The PDK used here is ASAP7 with modified .lib files: the timing, capacitance and power values were changed, while the .lef, .gds and wire RC files are unchanged. All results below are for the modified .lib, and differ from what the original PDK gives.

--- src/rtl/_ureg_rs_pkg.sv ---
// Shared constants for the universal register: mode encodings and mode width.
package _ureg_rs_pkg;

    localparam int MODE_W = 3;

    localparam logic [MODE_W-1:0] MODE_HOLD = 3'd0;
    localparam logic [MODE_W-1:0] MODE_LOAD = 3'd1;
    localparam logic [MODE_W-1:0] MODE_SHL  = 3'd2;
    localparam logic [MODE_W-1:0] MODE_SHR  = 3'd3;
    localparam logic [MODE_W-1:0] MODE_ROL  = 3'd4;
    localparam logic [MODE_W-1:0] MODE_ROR  = 3'd5;
    localparam logic [MODE_W-1:0] MODE_INC  = 3'd6;
    localparam logic [MODE_W-1:0] MODE_DEC  = 3'd7;

endpackage

--- src/rtl/_dff.sv ---
// Plain WIDTH-bit D register with synchronous active-high reset to RST_VAL.
module _dff #(
    parameter int               WIDTH   = 1,
    parameter logic [WIDTH-1:0] RST_VAL = '0
) (
    input  logic             clk,
    input  logic             reset,
    input  logic [WIDTH-1:0] d,
    output logic [WIDTH-1:0] q
);

    always_ff @(posedge clk) begin
        if (reset)
            q <= RST_VAL;
        else
            q <= d;
    end

endmodule

--- src/rtl/_ureg_next.sv ---
// Combinational next-state selection for the universal register, one entry per mode.
module _ureg_next
    import _ureg_rs_pkg::*;
#(
    parameter int WIDTH = 8
) (
    input  logic [WIDTH-1:0]  q,
    input  logic [WIDTH-1:0]  d,
    input  logic              si,
    input  logic              so_cur,
    input  logic [MODE_W-1:0] mode,
    output logic [WIDTH-1:0]  q_nxt,
    output logic              so_nxt,
    output logic              co_nxt
);

    always_comb begin
        q_nxt  = q;
        so_nxt = so_cur;
        co_nxt = 1'b0;
        case (mode)
            MODE_HOLD: q_nxt = q;
            MODE_LOAD: q_nxt = d;
            MODE_SHL: begin
                q_nxt  = {q[WIDTH-2:0], si};
                so_nxt = q[WIDTH-1];
            end
            MODE_SHR: begin
                q_nxt  = {si, q[WIDTH-1:1]};
                so_nxt = q[0];
            end
            MODE_ROL: begin
                q_nxt  = {q[WIDTH-2:0], q[WIDTH-1]};
                so_nxt = q[WIDTH-1];
            end
            MODE_ROR: begin
                q_nxt  = {q[0], q[WIDTH-1:1]};
                so_nxt = q[0];
            end
            MODE_INC: begin
                q_nxt  = q + 1'b1;
                co_nxt = &q;
            end
            MODE_DEC: begin
                q_nxt  = q - 1'b1;
                co_nxt = ~|q;
            end
            default: q_nxt = q;
        endcase
    end

endmodule

--- src/rtl/_ureg_rs.sv ---
// Universal WIDTH-bit register: reset > set > clr > hold > mode operation.
// Optional zero flag output zf is built when UREG_ZERO_FLAG_EN is defined.
module _ureg_rs
    import _ureg_rs_pkg::*;
#(
    parameter int               WIDTH     = 8,
    parameter logic [WIDTH-1:0] RESET_VAL = '0,
    parameter logic [WIDTH-1:0] SET_VAL   = '1
) (
    input  logic              clk,
    input  logic              reset,
    input  logic              set,
    input  logic              clr,
    input  logic              en,
    input  logic [MODE_W-1:0] mode,
    input  logic [WIDTH-1:0]  d,
    input  logic              si,
    output logic [WIDTH-1:0]  q,
`ifdef UREG_ZERO_FLAG_EN
    output logic              zf,
`endif
    output logic              so,
    output logic              co
);

    logic [WIDTH-1:0] op_q;
    logic             op_so;
    logic             op_co;
    logic [WIDTH-1:0] q_d;
    logic             so_d;
    logic             co_d;

    _ureg_next #(.WIDTH(WIDTH)) u_next (
        .q      (q),
        .d      (d),
        .si     (si),
        .so_cur (so),
        .mode   (mode),
        .q_nxt  (op_q),
        .so_nxt (op_so),
        .co_nxt (op_co)
    );

    // reset is applied inside the registers; everything below it is priority muxing
    always_comb begin
        q_d  = op_q;
        so_d = op_so;
        co_d = op_co;
        if (set) begin
            q_d  = SET_VAL;
            so_d = 1'b0;
            co_d = 1'b0;
        end else if (clr) begin
            q_d  = '0;
            so_d = 1'b0;
            co_d = 1'b0;
        end else if (!en) begin
            q_d  = q;
            so_d = so;
            co_d = co;
        end
    end

    _dff #(.WIDTH(WIDTH), .RST_VAL(RESET_VAL)) u_q_reg (
        .clk   (clk),
        .reset (reset),
        .d     (q_d),
        .q     (q)
    );

    _dff #(.WIDTH(2), .RST_VAL(2'b00)) u_flag_reg (
        .clk   (clk),
        .reset (reset),
        .d     ({so_d, co_d}),
        .q     ({so, co})
    );

`ifdef UREG_ZERO_FLAG_EN
    _dff #(.WIDTH(1), .RST_VAL(RESET_VAL == '0)) u_zf_reg (
        .clk   (clk),
        .reset (reset),
        .d     (q_d == '0),
        .q     (zf)
    );
`endif

endmodule

--- config.mk ---
export PLATFORM = asap7
export DESIGN_NAME = _ureg_rs
export DESIGN_NICKNAME = d
export VERILOG_FILES = /design/src/rtl/_ureg_rs_pkg.sv /design/src/rtl/_dff.sv /design/src/rtl/_ureg_next.sv /design/src/rtl/_ureg_rs.sv
export SDC_FILE = /design/constraint.sdc
export NUM_CORES = 1
export LEC_CHECK = 0
export BC_NLDM_LIB_FILES = /design/modified/asap7sc7p5t_AO_RVT_FF_nldm_211120.lib /design/modified/asap7sc7p5t_INVBUF_RVT_FF_nldm_220122.lib /design/modified/asap7sc7p5t_OA_RVT_FF_nldm_211120.lib /design/modified/asap7sc7p5t_SIMPLE_RVT_FF_nldm_211120.lib /design/modified/asap7sc7p5t_SEQ_RVT_FF_nldm_220123.lib
export BUFFER_PORTS_ARGS = -buffer_cell BUFx3_ASAP7_75t_R
export CORE_UTILIZATION = 40
export CORNER = BC
export CTS_BUF_LIST = BUFx4_ASAP7_75t_R
export CTS_CLUSTER_SIZE = 40
export DETAILED_ROUTE_END_ITERATION = 16
export MAX_ROUTING_LAYER = M5
export PLACE_DENSITY_LB_ADDON = 0.25
export SYNTH_ARGS = -nofsm -noshare
export SYNTH_HDL_FRONTEND = slang
export SYNTH_HIERARCHICAL = 1
export SYNTH_MINIMUM_KEEP_SIZE = 0
export SYNTH_SLANG_ARGS = --single-unit
--- constraint.sdc ---
# times in ps, capacitances in fF
create_clock -name clk -period 464 [get_ports clk]
set_input_delay 116 -clock clk [delete_from_list [all_inputs] [get_ports clk]]
set_output_delay 116 -clock clk [all_outputs]
set_load 1 [all_outputs]
--- asap7_excerpts/config.mk ---
# Excerpt of asap7/config.mk
# A value set with ?= is a default, which the design's own settings replace.
export DONT_USE_CELLS          = *x1p*_ASAP7* *xp*_ASAP7*
export DONT_USE_CELLS          += SDF* ICG*
export IO_PLACER_H             ?= M4
export IO_PLACER_V             ?= M5
export MIN_ROUTING_LAYER       ?= M2
export MIN_CLK_ROUTING_LAYER   ?= M4
export MAX_ROUTING_LAYER       ?= M7
--- asap7_excerpts/tech.lef ---
# Excerpt of asap7/lef/asap7_tech_1x_201209.lef
LAYER M1
  TYPE ROUTING ;
  DIRECTION VERTICAL ;
  PITCH 0.036 ;
  WIDTH 0.018 ;
END M1
LAYER M2
  TYPE ROUTING ;
  DIRECTION HORIZONTAL ;
  WIDTH 0.018 ;
  PITCH 0.045 0.036 ;
END M2
LAYER M3
  TYPE ROUTING ;
  DIRECTION VERTICAL ;
  PITCH 0.036 ;
  WIDTH 0.018 ;
END M3
LAYER M4
  TYPE ROUTING ;
  DIRECTION HORIZONTAL ;
  PITCH 0.048 ;
  WIDTH 0.024 ;
END M4
LAYER M5
  TYPE ROUTING ;
  DIRECTION VERTICAL ;
  PITCH 0.048 ;
  WIDTH 0.024 ;
END M5
LAYER M6
  TYPE ROUTING ;
  DIRECTION HORIZONTAL ;
  PITCH 0.064 ;
  WIDTH 0.032 ;
END M6
LAYER M7
  TYPE ROUTING ;
  DIRECTION VERTICAL ;
  PITCH 0.064 ;
  WIDTH 0.032 ;
  TYPE ROUTING ;
  DIRECTION VERTICAL ;
END M7
# Excerpt of asap7/lef/asap7sc7p5t_28_R_1x_220121a.lef
SITE asap7sc7p5t
  CLASS CORE ;
  SIZE 0.054 BY 0.270 ;
END asap7sc7p5t
--- asap7_excerpts/setRC.tcl ---
# Excerpt of asap7/setRC.tcl
# kohm/um and fF/um, for estimates until the routed wires are extracted.
set_layer_rc -layer M2 -resistance 4.62311E-02 -capacitance 1.84542E-01
set_layer_rc -layer M3 -resistance 3.63251E-02 -capacitance 1.53955E-01
set_layer_rc -layer M4 -resistance 2.03083E-02 -capacitance 1.89434E-01
set_layer_rc -layer M5 -resistance 1.93005E-02 -capacitance 1.71593E-01
set_layer_rc -layer M6 -resistance 1.18619E-02 -capacitance 1.76146E-01
set_layer_rc -layer M7 -resistance 1.25311E-02 -capacitance 1.47030E-01
set_wire_rc -signal -resistance 3.23151E-02 -capacitance 1.73323E-01
set_wire_rc -clock -resistance 5.13971E-02 -capacitance 1.44549E-01
--- asap7_excerpts/modified/cells.lib ---
/* Modified .lib (not the original ASAP7 values) */
/* An excerpt, not the whole library; the values are the modified ones that the flow read. It holds,
   for a selection of cell families, the type with the most instances after synthesis of the first
   run. It also covers part of the worst setup path after synthesis of the first run. Delay tables
   are given for some arcs of that path, cut to the rows and columns near its slews and loads. Of an
   arc's conditions, only those that set its delay on the path are kept. The other tables are
   samples, cut to their first index points. All files have the units and conditions of the first.
   Other cells, attributes and tables are omitted. */
/* /design/modified/asap7sc7p5t_AO_RVT_FF_nldm_211120.lib (modified) */
library (asap7sc7p5t_AO_RVT_FF_nldm_211120) {
  delay_model : table_lookup;
  capacitive_load_unit (1,ff);
  leakage_power_unit : "1pW";
  time_unit : "1ps";
  voltage_unit : "1V";
  nom_voltage : 0.77;
  lu_table_template (delay_template_7x7_x1) {
    variable_1 : input_net_transition;
    variable_2 : total_output_net_capacitance;
  }
  power_lut_template (power_template_7x7_x1) {
    variable_1 : input_transition_time;
    variable_2 : total_output_net_capacitance;
  }
  cell (AO21x1_ASAP7_75t_R) {
    area : 0.08748;
    leakage_power () {
      value : 198.477;
    }
    pin (Y) {
      direction : output;
      function : "(A1 * A2) + (B)";
      timing () {
        related_pin : "A2";
        timing_sense : positive_unate;
        timing_type : combinational;
        cell_rise (delay_template_7x7_x1) {
          index_1 ("5, 10, 20");
          index_2 ("0.72, 1.44");
          values ( \
            "13.2578, 15.6872", \
            "14.7371, 17.1631", \
            "17.0593, 19.5447" \
          );
        }
      }
      internal_power () {
        related_pin : "B";
        when : "(!A1 * !A2)";
        rise_power (power_template_7x7_x1) {
          index_1 ("5, 10, 20");
          index_2 ("0.72, 1.44");
          values ( \
            "0.104633, 0.109555", \
            "0.0996089, 0.103659", \
            "0.0966672, 0.100339" \
          );
        }
      }
    }
    pin (A1) {
      direction : input;
      capacitance : 0.527007;
      rise_capacitance : 0.527007;
      fall_capacitance : 0.519857;
    }
    pin (A2) {
      direction : input;
      capacitance : 0.539047;
      rise_capacitance : 0.539047;
      fall_capacitance : 0.538901;
    }
    pin (B) {
      direction : input;
      capacitance : 0.539294;
      rise_capacitance : 0.532795;
      fall_capacitance : 0.539294;
    }
  }
}
/* /design/modified/asap7sc7p5t_INVBUF_RVT_FF_nldm_220122.lib (modified) */
library (asap7sc7p5t_INVBUF_RVT_FF_nldm_211120) {
  lu_table_template (delay_template_7x7_x1) {
    variable_1 : input_net_transition;
    variable_2 : total_output_net_capacitance;
  }
  cell (BUFx2_ASAP7_75t_R) {
    area : 0.0729;
    leakage_power () {
      value : 127.859;
    }
    pin (Y) {
      direction : output;
      function : "A";
    }
    pin (A) {
      direction : input;
      capacitance : 0.571272;
      rise_capacitance : 0.571272;
      fall_capacitance : 0.570939;
    }
  }
  cell (BUFx4f_ASAP7_75t_R) {
    area : 0.11664;
    pin (Y) {
      direction : output;
      function : "A";
      timing () {
        related_pin : "A";
        timing_sense : positive_unate;
        timing_type : combinational;
        cell_rise (delay_template_7x7_x1) {
          index_1 ("5, 10");
          index_2 ("2.88, 5.76, 11.52");
          values ( \
            "14.0704, 16.7298, 21.3862", \
            "15.8184, 18.4349, 23.1255" \
          );
        }
      }
    }
    pin (A) {
      direction : input;
      capacitance : 1.07905;
      rise_capacitance : 1.07905;
      fall_capacitance : 1.0785;
    }
  }
  cell (INVx1_ASAP7_75t_R) {
    area : 0.04374;
    leakage_power () {
      value : 83.1713;
    }
    pin (Y) {
      direction : output;
      function : "!A";
    }
    pin (A) {
      direction : input;
      capacitance : 0.567484;
      rise_capacitance : 0.567453;
      fall_capacitance : 0.567484;
    }
  }
  cell (INVx5_ASAP7_75t_R) {
    area : 0.10206;
    pin (Y) {
      direction : output;
      function : "!A";
      timing () {
        related_pin : "A";
        timing_sense : negative_unate;
        timing_type : combinational;
        cell_fall (delay_template_7x7_x1) {
          index_1 ("10, 20");
          index_2 ("2.88, 5.76");
          values ( \
            "4.02251, 5.3943", \
            "5.01392, 6.85493" \
          );
        }
      }
    }
    pin (A) {
      direction : input;
      capacitance : 2.67959;
      rise_capacitance : 2.67959;
      fall_capacitance : 2.67437;
    }
  }
}
/* /design/modified/asap7sc7p5t_OA_RVT_FF_nldm_211120.lib (modified) */
library (asap7sc7p5t_OA_RVT_FF_nldm_211120) {
  lu_table_template (delay_template_7x7_x1) {
    variable_1 : input_net_transition;
    variable_2 : total_output_net_capacitance;
  }
  cell (OA21x2_ASAP7_75t_R) {
    area : 0.10206;
    leakage_power () {
      value : 255.729;
    }
    pin (Y) {
      direction : output;
      function : "(A1 * B) + (A2 * B)";
      timing () {
        related_pin : "A1";
        timing_sense : positive_unate;
        timing_type : combinational;
        cell_rise (delay_template_7x7_x1) {
          index_1 ("5, 10, 20");
          index_2 ("1.44, 2.88");
          values ( \
            "19.2517, 22.3666", \
            "21.0506, 24.1662", \
            "24.4996, 27.5831" \
          );
        }
      }
    }
    pin (A1) {
      direction : input;
      capacitance : 0.772946;
      rise_capacitance : 0.76265;
      fall_capacitance : 0.772946;
    }
    pin (A2) {
      direction : input;
      capacitance : 0.810612;
      rise_capacitance : 0.810612;
      fall_capacitance : 0.810526;
    }
    pin (B) {
      direction : input;
      capacitance : 0.795401;
      rise_capacitance : 0.795401;
      fall_capacitance : 0.786565;
    }
  }
}
/* /design/modified/asap7sc7p5t_SIMPLE_RVT_FF_nldm_211120.lib (modified) */
library (asap7sc7p5t_SIMPLE_RVT_FF_nldm_250407) {
  lu_table_template (delay_template_7x7) {
    variable_1 : input_net_transition;
    variable_2 : total_output_net_capacitance;
  }
  power_lut_template (power_template_7x7) {
    variable_1 : input_transition_time;
    variable_2 : total_output_net_capacitance;
  }
  cell (AND2x2_ASAP7_75t_R) {
    area : 0.08748;
    cell_leakage_power : 259.546;
    leakage_power () {
      value : 259.546;
    }
    pin (Y) {
      direction : output;
      function : "(A * B)";
      timing () {
        related_pin : "A";
        timing_sense : positive_unate;
        timing_type : combinational;
        cell_rise (delay_template_7x7) {
          index_1 ("5, 10, 20");
          index_2 ("1.44, 2.88");
          values ( \
            "15.3928, 18.0285", \
            "16.4202, 19.0534", \
            "18.2538, 20.901" \
          );
        }
      }
      internal_power () {
        related_pin : "B";
        rise_power (power_template_7x7) {
          index_1 ("5, 10");
          index_2 ("1.44, 2.88");
          values ( \
            "0.415781, 0.429666", \
            "0.409494, 0.421631" \
          );
        }
      }
    }
    pin (A) {
      direction : input;
      capacitance : 0.542906;
      rise_capacitance : 0.542906;
      fall_capacitance : 0.532067;
    }
    pin (B) {
      direction : input;
      capacitance : 0.553931;
      rise_capacitance : 0.553093;
      fall_capacitance : 0.553931;
    }
  }
  cell (FAx1_ASAP7_75t_R) {
    area : 0.20412;
    cell_leakage_power : 231.234;
    leakage_power () {
      value : 231.234;
    }
    pin (CON) {
      direction : output;
      function : "(!A * !B) + (!A * !CI) + (!B * !CI)";
      timing () {
        related_pin : "CI";
        timing_sense : negative_unate;
        timing_type : combinational;
        when : "(!A * B)";
        cell_rise (delay_template_7x7) {
          index_1 ("5, 10");
          index_2 ("1.44, 2.88, 5.76");
          values ( \
            "11.8028, 16.9512, 27.1071", \
            "12.7891, 17.9745, 28.1628" \
          );
        }
      }
    }
    pin (SN) {
      direction : output;
      function : "(A * B * !CI) + (A * !B * CI) + (!A * B * CI) + (!A * !B * !CI)";
    }
    pin (A) {
      direction : input;
      capacitance : 1.77765;
      rise_capacitance : 1.77765;
      fall_capacitance : 1.77602;
    }
    pin (B) {
      direction : input;
      capacitance : 1.95052;
      rise_capacitance : 1.94768;
      fall_capacitance : 1.95052;
    }
    pin (CI) {
      direction : input;
      capacitance : 1.43662;
      rise_capacitance : 1.43466;
      fall_capacitance : 1.43662;
    }
  }
  cell (NAND2x1_ASAP7_75t_R) {
    area : 0.08748;
    cell_leakage_power : 143.855;
    leakage_power () {
      value : 143.855;
    }
    pin (Y) {
      direction : output;
      function : "(!A) + (!B)";
      timing () {
        related_pin : "A";
        timing_sense : negative_unate;
        timing_type : combinational;
        cell_rise (delay_template_7x7) {
          index_1 ("5, 10");
          index_2 ("0.72, 1.44, 2.88");
          values ( \
            "5.81621, 7.3179, 10.237", \
            "7.04549, 8.55615, 11.4951" \
          );
        }
      }
    }
    pin (A) {
      direction : input;
      capacitance : 1.00345;
      rise_capacitance : 1.00345;
      fall_capacitance : 0.972138;
    }
    pin (B) {
      direction : input;
      capacitance : 1.00491;
      rise_capacitance : 1.00341;
      fall_capacitance : 1.00491;
    }
  }
  cell (NOR2x1_ASAP7_75t_R) {
    area : 0.08748;
    cell_leakage_power : 105.966;
    leakage_power () {
      value : 105.966;
    }
    pin (Y) {
      direction : output;
      function : "(!A * !B)";
      timing () {
        related_pin : "A";
        timing_sense : negative_unate;
        timing_type : combinational;
        cell_rise (delay_template_7x7) {
          index_1 ("5, 10, 20");
          index_2 ("0.72, 1.44");
          values ( \
            "5.49154, 7.02048", \
            "6.47794, 8.05568", \
            "7.74874, 9.62984" \
          );
        }
      }
    }
    pin (A) {
      direction : input;
      capacitance : 1.39448;
      rise_capacitance : 1.34752;
      fall_capacitance : 1.39448;
    }
    pin (B) {
      direction : input;
      capacitance : 1.41336;
      rise_capacitance : 1.41336;
      fall_capacitance : 1.41085;
    }
  }
  cell (OR3x1_ASAP7_75t_R) {
    area : 0.08748;
    cell_leakage_power : 188.569;
    leakage_power () {
      value : 188.569;
    }
    pin (Y) {
      direction : output;
      function : "(A) + (B) + (C)";
      timing () {
        related_pin : "A";
        timing_sense : positive_unate;
        timing_type : combinational;
        cell_rise (delay_template_7x7) {
          index_1 ("5, 10, 20");
          index_2 ("0.72, 1.44, 2.88");
          values ( \
            "9.48625, 11.4628, 15.1675", \
            "10.8226, 12.8016, 16.5135", \
            "12.6479, 14.6555, 18.4181" \
          );
        }
      }
    }
    pin (A) {
      direction : input;
      capacitance : 0.614473;
      rise_capacitance : 0.614473;
      fall_capacitance : 0.613319;
    }
    pin (B) {
      direction : input;
      capacitance : 0.576396;
      rise_capacitance : 0.565372;
      fall_capacitance : 0.576396;
    }
    pin (C) {
      direction : input;
      capacitance : 0.607492;
      rise_capacitance : 0.595173;
      fall_capacitance : 0.607492;
    }
  }
  cell (XNOR2x2_ASAP7_75t_R) {
    area : 0.16038;
    cell_leakage_power : 230.004;
    leakage_power () {
      value : 230.004;
    }
    pin (Y) {
      direction : output;
      function : "(A * B) + (!A * !B)";
      timing () {
        related_pin : "B";
        timing_sense : non_unate;
        timing_type : combinational;
        cell_rise (delay_template_7x7) {
          index_1 ("5, 10");
          index_2 ("1.44, 2.88");
          values ( \
            "26.3645, 29.3195", \
            "28.2724, 31.2183" \
          );
        }
      }
    }
    pin (A) {
      direction : input;
      capacitance : 0.963194;
      rise_capacitance : 0.957489;
      fall_capacitance : 0.963194;
    }
    pin (B) {
      direction : input;
      capacitance : 0.902763;
      rise_capacitance : 0.902763;
      fall_capacitance : 0.817213;
    }
  }
}
/* /design/modified/asap7sc7p5t_SEQ_RVT_FF_nldm_220123.lib (modified) */
library (asap7sc7p5t_SEQ_RVT_FF_nldm_220123) {
  lu_table_template (delay_template_7x7) {
    variable_1 : input_net_transition;
    variable_2 : total_output_net_capacitance;
  }
  power_lut_template (passive_power_template_7x1) {
    variable_1 : input_transition_time;
  }
  cell (DFFHQNx1_ASAP7_75t_R) {
    area : 0.2916;
    leakage_power () {
      value : 204.949;
    }
    pin (QN) {
      direction : output;
      function : "IQN";
      timing () {
        related_pin : "CLK";
        timing_sense : non_unate;
        timing_type : rising_edge;
        cell_rise (delay_template_7x7) {
          index_1 ("5, 10, 20");
          index_2 ("0.72, 1.44, 2.88");
          values ( \
            "35.1051, 38.5696, 44.2342", \
            "36.7409, 40.1641, 45.8351", \
            "39.4074, 42.874, 48.5375" \
          );
        }
      }
    }
    pin (CLK) {
      direction : input;
      capacitance : 0.475029;
      rise_capacitance : 0.470879;
      fall_capacitance : 0.475029;
      internal_power () {
        when : "(!D * !QN)";
        fall_power (passive_power_template_7x1) {
          index_1 ("5, 10, 20");
          values ( \
            "0.452562, 0.448909, 0.445657" \
          );
        }
      }
    }
    pin (D) {
      direction : input;
      capacitance : 0.565429;
      rise_capacitance : 0.565429;
      fall_capacitance : 0.563523;
    }
    ff (IQN,IQNN) {
      clocked_on : "CLK";
      next_state : "!D";
    }
  }
}
# results with the modified .lib
Word level (Yosys, flattened, before mapping)
Index checks and enable logic that the tools add are counted.
Cells by class
  reduce and logical (&&, ||, !) cells: 11
  add/subtract/negate cells: 2
  multiplexer cells: 6
  eq/ne operators: 8
Operator list (count)
  $pmux W8 S7: 1
  $mux W8: 3
  $eq A3 B3 Y1 const B: 4
  $add A8 B1 Y8 const B: 1
  $reduce_and A8 Y1: 1
  $reduce_or A8 Y1: 1
  $sub A8 B1 Y8 const B: 1
  $eq A3 B2 Y1 const B: 2
  $pmux W1 S2: 2
  $reduce_and A2 Y1: 2
  $reduce_or A2 Y1: 2
  $eq A3 B1 Y1 const B: 1
  $logic_not A3 Y1: 1
  $ne A3 B3 Y1 const B: 1
  $reduce_bool A3 Y1: 1
  $reduce_or A3 Y1: 1
  $reduce_bool A2 Y1: 1
  $logic_not A1 Y1: 1
Word-level totals
  input port bits: 17
  logic and storage cells: 30
  register bits after elaboration: 10
  output and inout bits: 10

Longest topological paths before layout
Gate-level depths: netlist of the first run.
  depth after elaboration: 5
  mapped depth: 14
  gate-level depth less buffers: 12

Modules after synthesis
Netlist of the first run, hierarchy kept.
Modules (own cells, without submodules)
  _ureg_next: area each 13.005 um^2, cells each 136, times used 1, sequential area each 0.000 um^2
  _dff (u_q_reg): area each 3.937 um^2, cells each 25, times used 1, sequential area each 2.333 um^2
  _ureg_rs: area each 3.193 um^2, cells each 35, times used 1, sequential area each 0.000 um^2
  _dff (u_flag_reg): area each 1.021 um^2, cells each 7, times used 1, sequential area each 0.583 um^2

Worst setup path before layout of the first run
Ideal clock, no wire load.
  path kind: in2reg
  start: in mode[1]
  end: reg u_q_reg.q[2]
  buffers on the path: 2
  setup slack: 107.1 ps
  stages on the path: 13
  arrival: 341.4 ps
  data required time: 448.5 ps
  setup time: 15.5 ps
  cells stage by stage: BUFx4f -> AND3x1 -> BUFx6f -> INVx5 -> FAx1 -> XNOR2x2 -> XNOR2x2 -> AO21x1 -> AND2x2 -> AND2x2 -> AO21x1 -> AO21x2 -> AND2x4
Between the ends
  longest elaborated chain between the ends: 5
  elaborated cells on any way between the ends: 14
  classes of those cells: eq/ne (8); mux (4); reduce/logical (2)
Ends and longest elaborated chain
  start: declaration: RTL line _ureg_rs.sv:15  | input logic [MODE_W-1:0] mode,
  $eq A3 B1 Y1, or another cell as far along: RTL line _ureg_next.sv:21  | case (mode)
  $pmux W8 S7 *: RTL line _ureg_next.sv:21
  via op_q[2]: RTL line _ureg_rs.sv:26  | logic [WIDTH-1:0] op_q;
  $mux W8 *: RTL line _ureg_rs.sv:57  | end else if (!en) begin
  $mux W8 *: RTL line _ureg_rs.sv:53  | end else if (clr) begin
  $mux W8 *: RTL line _ureg_rs.sv:49  | if (set) begin
  via q_d[2]: RTL line _ureg_rs.sv:29  | logic [WIDTH-1:0] q_d;
  end signal: assignment: RTL line _dff.sv:14  | q <= RST_VAL;
  end signal: assignment: RTL line _dff.sv:16  | q <= d;
  end: declaration: RTL line _dff.sv:9  | output logic [WIDTH-1:0] q
Mark *: on every way through the listed nets, which the timed path passes. The rest lies on a longest branch. The select of a mux whose other input is x is not followed.
A chain may end at the register's enable or synchronous reset.

Worst setup path after layout of the first run
  start: in mode[2]
  end: reg u_q_reg.q[4]
Same word-level chain as after synthesis.

Cells and area after synthesis of the first run, for the excerpt's cell types
Instances and area
  AO21x1: count 26, area 2.274 um^2
  INVx1: count 23, area 1.006 um^2
  AND2x2: count 21, area 1.837 um^2
  OR3x1: count 14, area 1.225 um^2
  BUFx2: count 12, area 0.875 um^2
  DFFHQNx1: count 10, area 2.916 um^2
  OA21x2: count 7, area 0.714 um^2
  XNOR2x2: count 6, area 0.962 um^2
  NAND2x1: count 5, area 0.437 um^2
  NOR2x1: count 2, area 0.175 um^2
  FAx1: count 1, area 0.204 um^2
  BUFx4f: count 1, area 0.117 um^2
  INVx5: count 1, area 0.102 um^2
  types not in the excerpt (19): count 74, area 8.311 um^2
  all cells: count 203, area 21.156 um^2

Slew, load and delay along the worst setup path after synthesis of the first run
Ideal clock, no wire load.
Start of the path
  path kind: in2reg
  arrival at the input port: 116.0 ps
Arcs
  BUFx4f: timing arc A to Y, transitions rise to rise, input transition 0.0 ps, load capacitance 5.24 fF, arc delay 14.5 ps, output arrival 130.5 ps
  AND3x1: timing arc A to Y, transitions rise to rise, input transition 12.5 ps, load capacitance 1.32 fF, arc delay 21.1 ps, output arrival 151.6 ps
  BUFx6f: timing arc A to Y, transitions rise to rise, input transition 13.2 ps, load capacitance 7.95 fF, arc delay 18.7 ps, output arrival 170.3 ps
  INVx5: timing arc A to Y, transitions rise to fall, input transition 13.0 ps, load capacitance 3.36 fF, arc delay 4.6 ps, output arrival 174.9 ps
  FAx1: timing arc CI to CON, transitions fall to rise, input transition 5.2 ps, load capacitance 3.69 fF, arc delay 19.9 ps, output arrival 194.8 ps
  XNOR2x2: timing arc B to Y, transitions rise to fall, input transition 38.7 ps, load capacitance 0.82 fF, arc delay 37.7 ps, output arrival 232.5 ps
  XNOR2x2: timing arc B to Y, transitions fall to rise, input transition 9.7 ps, load capacitance 0.54 fF, arc delay 26.3 ps, output arrival 258.8 ps
  AO21x1: timing arc A2 to Y, transitions rise to rise, input transition 8.5 ps, load capacitance 0.54 fF, arc delay 13.7 ps, output arrival 272.5 ps
  AND2x2: timing arc A to Y, transitions rise to rise, input transition 7.6 ps, load capacitance 0.55 fF, arc delay 14.3 ps, output arrival 286.8 ps
  AND2x2: timing arc B to Y, transitions rise to rise, input transition 6.1 ps, load capacitance 0.53 fF, arc delay 14.0 ps, output arrival 300.8 ps
  AO21x1: timing arc B to Y, transitions rise to rise, input transition 6.1 ps, load capacitance 0.54 fF, arc delay 10.9 ps, output arrival 311.6 ps
  AO21x2: timing arc A2 to Y, transitions rise to rise, input transition 7.3 ps, load capacitance 1.04 fF, arc delay 16.1 ps, output arrival 327.8 ps
  AND2x4: timing arc B to Y, transitions rise to rise, input transition 8.1 ps, load capacitance 0.57 fF, arc delay 13.6 ps, output arrival 341.4 ps
End of the path
  arrival: 341.4 ps
  data required time: 448.5 ps
  setup slack: 107.1 ps

# results with the modified .lib
==> results of run 1 <==
==> state kept, by name, indices dropped and copies added (netlist names) <==
name and cells:
u_flag_reg/q 2, u_q_reg/q 8
==> logic make-up (layout without fill, tap and decap cells) <==
family | count (synthesis) | count (layout) | synth area share (%)
xor+xnor | 6 | 6 | 4.55
fa+ha+maj | 1 | 1 | 0.965
flops | 10 | 10 | 13.8
compound gates | 56 | 56 | 27.4
simple gates | 87 | 87 | 40.3
buf+inv | 43 | 57 | 13.0
==> worst min-delay path: stages, from the launching register on <==
cell	delay (ps)
DFFHQNx1	36
INVx1	5
AO21x1	14
AND2x2	14
AND2x4	13
==> metal layers <==
layer  track usage, %  vias up
M5               1.73        0
M6                  -        0
M7                  -        -
M1                  -      727
M2               15.4      960
M3               12.2      104
M4               1.09       13
==> cell type report <==
class	count	area share [%]
inverters	27	5.49
multi-input cells	150	64.9
flip-flops and latches	10	12.2
repair buffers	26	9.52
clock buffers	3	1.28
clock inverters	1	0.244
well taps	52	6.35
==> through the flow <==
stage               setup slack, ps  power (mW)  std cells  instance area [sq um]  utilization [%]
global route                    113       0.106        269                   23.9             47.0
detailed placement             79.3      0.0809        265                   23.5             46.3
floorplan                       107      0.0733        203                   21.2                -
finish                          119       0.102        269                   23.9             47.0
global placement               80.5      0.0809        265                   23.5             46.3
CTS                             122       0.102        269                   23.9             47.0
==> power by group through the flow <==
stage	logic [mW]	clock network [mW]	registers, mW
after floorplan	0.0510	0	0.0222
after global placement	0.0586	0	0.0223
after detailed placement	0.0586	0	0.0223
after CTS	0.0587	0.0218	0.0217
after global routing	0.0615	0.0229	0.0218
final	0.0587	0.0216	0.0217
==> final timing paths <==
| kind | end | startpoint | cells after the start |
|---|---|---|---|
| hold reg to reg | u_flag_reg/q[0] | u_flag_reg/q[0] | 4 |
| setup reg to reg | u_q_reg/q[4] | u_q_reg/q[0] | 11 |
| hold / removal | u_flag_reg/q[0] | u_flag_reg/q[0] | 4 |
| setup / recovery | u_q_reg/q[4] | mode[2] | 12 |
==> cell usage in the layout (no fill, tap or decap) <==
master    count
NOR2x1        2
AOI221x1      1
NAND2x1       5
OA22x2        2
OR3x1        14
AO32x1        2
OAI22x1       1
BUFx3        26
AND2x4       11
OA21x2        7
OAI21x1       1
AO22x1        1
INVx5         1
OR2x2         5
AO21x1       26
DFFHQNx1     10
FAx1          1
AO222x2       1
INVx1        23
AND3x1       14
OR5x1         4
BUFx4         3
AND2x2       21
XNOR2x2       6
AND4x1        4
INVx4         1
OA211x2       5
AO21x2        8
AOI21x1       1
OR4x1         7
INVx2         3
==> impl_metrics.toml, run 1 <==
[clock_tree]
cts_sinks = 10
insertion_delay_ps = 40
htree_levels = 1
cts_setup_buffers = 0
clk_pin_slew_ps = 12
ctsResizeCount = 0
cts_buffers = 3
clockRootBuffer = "BUFx4"
cts_tree = "built"
cts_max_path_buffers = 2
hold_buffers = 0

[logic_synthesis]
ys_top_cells_by_area = "DFFHQNx1 (14%), AO21x1 (11%), AND2x2 (8.7%), AND2x4 (7.6%), AND3x1 (5.8%)"
synthCells = 203
yosysMostFrequentCell = "AO21x1"
synth_ff_type = "DFFHQNx1"
yosysTopAreaCell = "DFFHQNx1"
ys_ff_latch = 10
synth_warnings = 35
ys_seq_area_share_pct = 13.8
netlist.area_leader.share_pct = 13.8
synth-async-reset-ratio_pct = 0
ys_types = 32
synth_nets = 221
avgSynthCellArea_sq_um = 0.104
synth_commonest_cells = "AO21x1 (26), INVx1 (23), AND2x2 (21)"
syn-cell-area_sq_um = 21.2

[route]
firstDrtPassIters = 4
ant_nets = 0
drc = 0
drtIter0Drc = 36
wl_per_cell_um = 1.64
wl_um = 441
route.m3.wl_um = 209
topRoutingLayerUsed = "M5"
wl_m2_um = 181
vias_per_cell = 6.71
num_vias = 1804
route.m4.wl_um = 40

[worst_setup_path]
slowest_stage = "AND3x1"
cp.arrival_ps = 381
critPathKind = "primary input to flip-flop"
crit_path_end_kind = "flip-flop"
reg2reg_slack_ps = 202
crit_family = "simple AND/OR/NAND/NOR gates"
worstPathRequired_ps = 500
critPathBufInv = 2
crit_path_max_fanout = 19
crit_path_start_kind = "primary input"
worst_path_largest_cell_delay_ps = 45
path_cells = "BUFx3, AND3x1, INVx5, FAx1, OR4x1, OA21x2, XNOR2x2, OA211x2, AND2x2, AO21x1, AO21x2, AND2x4"

[sta]
min_period_ps = 345
post-route-period-util_pct = 74.3
slew_viol_final = 0
rsz0062_at_grt = "false"
worstMarginPinSlew_ps = 77.0
holdWs_ps = 69.8
finalHoldViolations = 0
setup_viol = 0
timing.slew.headroom_pct = 75.9
clock.fmax_mhz = 2900
skew_ps = 0.999
fin_setup_tns_ps = 0

[floorplan]
coreArea_sq_um = 50.8
die_area_sq_um = 86.0
io_pins = 27
fp.dieW_um = 9.27
die_h_um = 9.27
rows = 26
start_util_pct = 41.6

[finish]
layout.nets = 236
layout-drive-gt1-share_pct = 46.1
area_growth_pct = 12.9
fillers = 302
multiInputGateArea_sq_um = 15.5
regArea_sq_um = 2.92
insertedDiodeCount = 0

[grt]
grt_pass1_wl_um = 725
grt_pass1_vias = 1609
track_usage_pct = 8.21
grt-ovfl-total = 0
grt_max_degree = 22

[status]
status = "finished, final reports clean"

[power_and_ir_drop]
p_sw_share_pct = 40.1
p_switching_mw = 0.0409
ir_worst_vdd_v = 0.000631
pwr-share-clk_pct = 21.2
p_int_mw = 0.0611
leakage_nw = 38.9
cellPowerDensity_mw_per_mm2 = 4270
combPwrFrac_pct = 57.5
pwr-share-seq_pct = 21.3

[place]
hpwl_um = 343
io_buffers = 26
place.gp.congestion = 0.545

[worst_hold_path]
hold_path.class = "flip-flop to flip-flop"

[run]
maxCapViolCount = 0
No activity file was read; power rests on OpenSTA's default activity.
==> run 2: changes to the inputs <==
Clock period 464 ps to 355 ps, I/O delays scaled along.
# results with the modified .lib
==> impl_metrics.toml, run 2 (synthesized netlist as in run 1, its figures left out) <==
[sta]
setup_viol = 0
setup_slack_ps = 70.5
rsz0062_at_grt = "false"
slew_viol_final = 0
clock.fmax_mhz = 3510
min_period_ps = 285
worstMarginPinSlew_ps = 76.0
finalHoldViolations = 0
fin_setup_tns_ps = 0
timing.slew.headroom_pct = 76.3
post-route-period-util_pct = 80.2
skew_ps = 1.05

[grt]
track_usage_pct = 8.11
m3_usage_pct = 12.9
grt.m2_usage_pct = 13.6
grt_pass1_wl_um = 721
grt_pass1_vias = 1679
grt_max_degree = 22
grt-busiest-layer = "M2"
grt_use_m4_pct = 1.79
grt-ovfl-total = 0

[floorplan]
coreArea_sq_um = 50.8
die_h_um = 9.27
die_area_sq_um = 86.0
io_pins = 27
start_util_pct = 41.6
fp.dieW_um = 9.27
rows = 26

[place]
io_buffers = 26
place.gp.congestion = 0.552
dp.cells = 269
hpwl_um = 342
dp_slack_ps = 28.7

[clock_tree]
clockRootBuffer = "BUFx4"
ctsResizeCount = 0
cts_max_path_buffers = 2
cts_setup_buffers = 0
cts_buffers = 3
clk_pin_slew_ps = 12
hold_buffers = 0
cts_sinks = 10
htree_levels = 1
cts_tree = "built"
insertion_delay_ps = 40

[route]
drtIter0Drc = 71
firstDrtPassIters = 4
vias_per_cell = 6.30
ant_nets = 0
num_vias = 1720
wl_per_cell_um = 1.57
drc = 0
wl_um = 429

[power_and_ir_drop]
p_switching_mw = 0.0533
combPwrFrac_pct = 57.6
leakage_nw = 39.3
cellPowerDensity_mw_per_mm2 = 5520
p_sw_share_pct = 39.8
pwr-share-seq_pct = 21.2
p_int_mw = 0.0805
finalPower_mw = 0.134
ir_worst_vdd_v = 0.000849
pwr-share-clk_pct = 21.2

[finish]
regArea_sq_um = 2.92
multiInputGateArea_sq_um = 15.5
area_growth_pct = 14.5
insertedDiodeCount = 0
largest_reg_flops = 8
layout_commonest_cell = "BUFx3"
reg.largest.list = "u_q_reg/q x8, u_flag_reg/q x2"
layout-drive-gt1-share_pct = 47.1
layout.nets = 240
instances_no_fill = 273
fillers = 298
layout_common_cells = "BUFx3 (30), AO21x1 (26), INVx1 (23)"
regMostFlops = "u_q_reg/q"
utilization_pct = 47.7

[status]
status = "finished, final reports clean"

[worst_setup_path]
crit_path_start_kind = "primary input"
crit_path_end_kind = "flip-flop"
cp.arrival_ps = 321
worstPathRequired_ps = 391
crit_path_max_fanout = 7
critPathKind = "primary input to flip-flop"

[run]
maxCapViolCount = 0

[worst_hold_path]
hold_path.class = "primary input to flip-flop"
run 2: cell count changes in the layout (fill, tap and decap cells not counted), sizes merged:
cell  change
BUF       +4
run 2: worst paths after layout:
| path | from | endpoint | slack (ps) | cells past startpoint |
|---|---|---|---|---|
| worst max-delay path | mode[0] | u_q_reg/q[2] | 70 | 12 |
| worst min-delay path | reset | u_flag_reg/q[0] | 66 | 3 |
| worst max register to register | u_q_reg/q[0] | u_q_reg/q[4] | 96 | 11 |
| worst min register to register | u_flag_reg/q[0] | u_flag_reg/q[0] | 70 | 4 |
run 2: area by class of cell:
type / instances / share of cell area (%)
multi-input combinational: 150 / 64.0
timing repair buffer: 30 / 10.8
clock buffer: 3 / 1.26
tap: 52 / 6.26
sequential: 10 / 12.0
clock inverter: 1 / 0.241
inverter: 27 / 5.42
run 2: worst max-delay path, stage by stage:
cell and delay, ps:
BUFx3 15, AND3x1 29, INVx5 6, FAx1 22, XNOR2x2 36, XNOR2x2 32
AO21x1 15, AND2x2 15, AND2x2 13, AO21x1 16, AO21x2 18, AND2x4 13
run 2: routing by layer:
layer,vias up,wire [um]
M3,80,205
M4,20,36
M5,0,13
M2,885,175
M1,735,-
M6,0,0
M7,-,0
run 2: power groups by stage:
stage	combinational [mW]	sequential (mW)	clock (mW)
2_1_floorplan	0.0667	0.0291	0
3_3_place_gp	0.0772	0.0291	0
3_5_place_dp	0.0771	0.0291	0
4_1_cts	0.0772	0.0284	0.0284
5_1_grt	0.0811	0.0284	0.0302
6_report	0.0770	0.0284	0.0284
run 2: metrics by stage:
stage          hold WS (ps)  cell area (sq um)
2_1_floorplan          69.3               21.2
3_3_place_gp           69.7               23.9
3_5_place_dp           69.7               23.9
4_1_cts                66.0               24.2
5_1_grt                65.4               24.2
6_report               65.9               24.2
==> run 3: changes to the inputs <==
Clock period 355 ps to 290 ps, I/O delays scaled along.
# results with the modified .lib
==> impl_metrics.toml, run 3 (synthesized netlist as in run 1, its figures left out) <==
[finish]
regArea_sq_um = 2.92
layout-drive-gt1-share_pct = 49.6
area_growth_pct = 19.2
layout.nets = 252
layout_commonest_cell = "BUFx3"
fillers = 278
regMostFlops = "u_q_reg/q"
multiInputGateArea_sq_um = 15.5
instances_no_fill = 284
largest_reg_flops = 8
layout_common_cells = "BUFx3 (42), AO21x1 (26), INVx1 (23)"
reg.largest.list = "u_q_reg/q x8, u_flag_reg/q x2"
fin_area_sq_um = 25.2
insertedDiodeCount = 0

[sta]
clock.fmax_mhz = 3810
slew_viol_final = 0
worstMarginPinSlew_ps = 53.6
skew_ps = 1.00
fin_setup_tns_ps = 0
setup_viol = 0
rsz0062_at_grt = "false"
timing.slew.headroom_pct = 83.3
min_period_ps = 262
post-route-period-util_pct = 90.5
finalHoldViolations = 0

[clock_tree]
htree_levels = 1
clk_pin_slew_ps = 12
cts_sinks = 10
cts_tree = "built"
insertion_delay_ps = 40
clockRootBuffer = "BUFx4"
cts_setup_buffers = 0
hold_buffers = 0
ctsResizeCount = 0
cts_max_path_buffers = 2
cts_buffers = 3

[worst_hold_path]
hold_path.class = "primary input to flip-flop"
min_path_cells = 3

[floorplan]
rows = 26
fp.dieW_um = 9.27
die_area_sq_um = 86.0
start_util_pct = 41.6
io_pins = 27
coreArea_sq_um = 50.8
die_h_um = 9.27

[worst_setup_path]
critical_path_depth = 12
critPathKind = "primary input to flip-flop"
cp.arrival_ps = 299
path_cells = "BUFx3, AND3x1, INVx5, FAx1, OR4x1, OA21x2, XNOR2x2, OA211x2, AND2x2, AO21x1, AO21x2, AND2x4"
crit_path_start_kind = "primary input"
reg2reg_slack_ps = 50
rr_worst_depth = 11
worstPathRequired_ps = 326
critPathBufInv = 2
worst_path_largest_cell_delay_ps = 32
slowest_stage = "XNOR2x2"
cp-endpoint = "u_q_reg/q[4]"
crit_family = "compound AO/OA/AOI/OAI gates"
crit_path_max_fanout = 4
crit_path_end_kind = "flip-flop"
startpoint = "mode[0]"
r2r_end = "u_q_reg/q[4]"
reg2reg_from = "u_q_reg/q[1]"

[route]
vias_per_cell = 6.36
drc = 0
drtIter0Drc = 57
wl_per_cell_um = 1.60
wl_um = 453
num_vias = 1807
ant_nets = 0
firstDrtPassIters = 2

[place]
hpwl_um = 363
io_buffers = 26
place.gp.congestion = 0.561
dp.cells = 281
dpl_cell_area_sq_um = 24.9

[status]
status = "finished, final reports clean"

[grt]
grt_pass1_wl_um = 733
grt_max_degree = 19
grt_pass1_vias = 1634
grt-ovfl-total = 0
track_usage_pct = 8.33

[power_and_ir_drop]
ir_worst_vdd_v = 0.000996
finalPower_mw = 0.166
leakage_nw = 40.6
cellPowerDensity_mw_per_mm2 = 6580

[run]
maxCapViolCount = 0
-- run 3: where the power goes --
part	total (mW)	leakage [nW]	switching (mW)	internal [mW]
Sequential	0.0347	2.17	0.000671	0.0340
Combinational	0.0987	38.1	0.0486	0.0500
Clock	0.0326	0.336	0.0162	0.0165
-- run 3: per-stage QoR --
step	setup WS, ps	hold slack, ps	utilization (%)
after global routing	25.3	50.4	49.7
after detailed placement	-12.9	69.6	49.1
after CTS	28.9	50.0	49.7
after floorplan	-20.8	69.3	-
final	27.5	50.2	49.7
after global placement	-11.2	69.7	49.1
-- run 3: worst min-delay path by stage --
stage | from | end | slack [ps]
after global placement | u_flag_reg/q[0] | u_flag_reg/q[0] | 70
after global routing | reset | u_flag_reg/q[0] | 50
after floorplan | u_flag_reg/q[1] | u_flag_reg/q[1] | 69
after detailed placement | u_flag_reg/q[1] | u_flag_reg/q[1] | 70
after CTS | reset | u_flag_reg/q[0] | 50
final | reset | u_flag_reg/q[0] | 50
-- run 3: worst min-delay path, cell delays in order --
cell and delay (ps):
BUFx3 13, INVx2 4, AND2x4 12
-- run 3: cell type report --
cell class | instances | share of cell area (%)
repair buffers | 42 | 14.6
multi-input cells | 150 | 61.4
clock buffers | 3 | 1.21
inverters | 27 | 5.20
flip-flops and latches | 10 | 11.6
well taps | 52 | 6.01
-- run 3: layer usage --
metal / vias up / global-route usage [%] / wire, um
M3: 104 / 12.8 / 212
M1: 758 / - / -
M5: 0 / 1.68 / 9
M7: - / - / 0
M4: 12 / 0.992 / 34
M6: 0 / - / 0
M2: 933 / 15.4 / 196
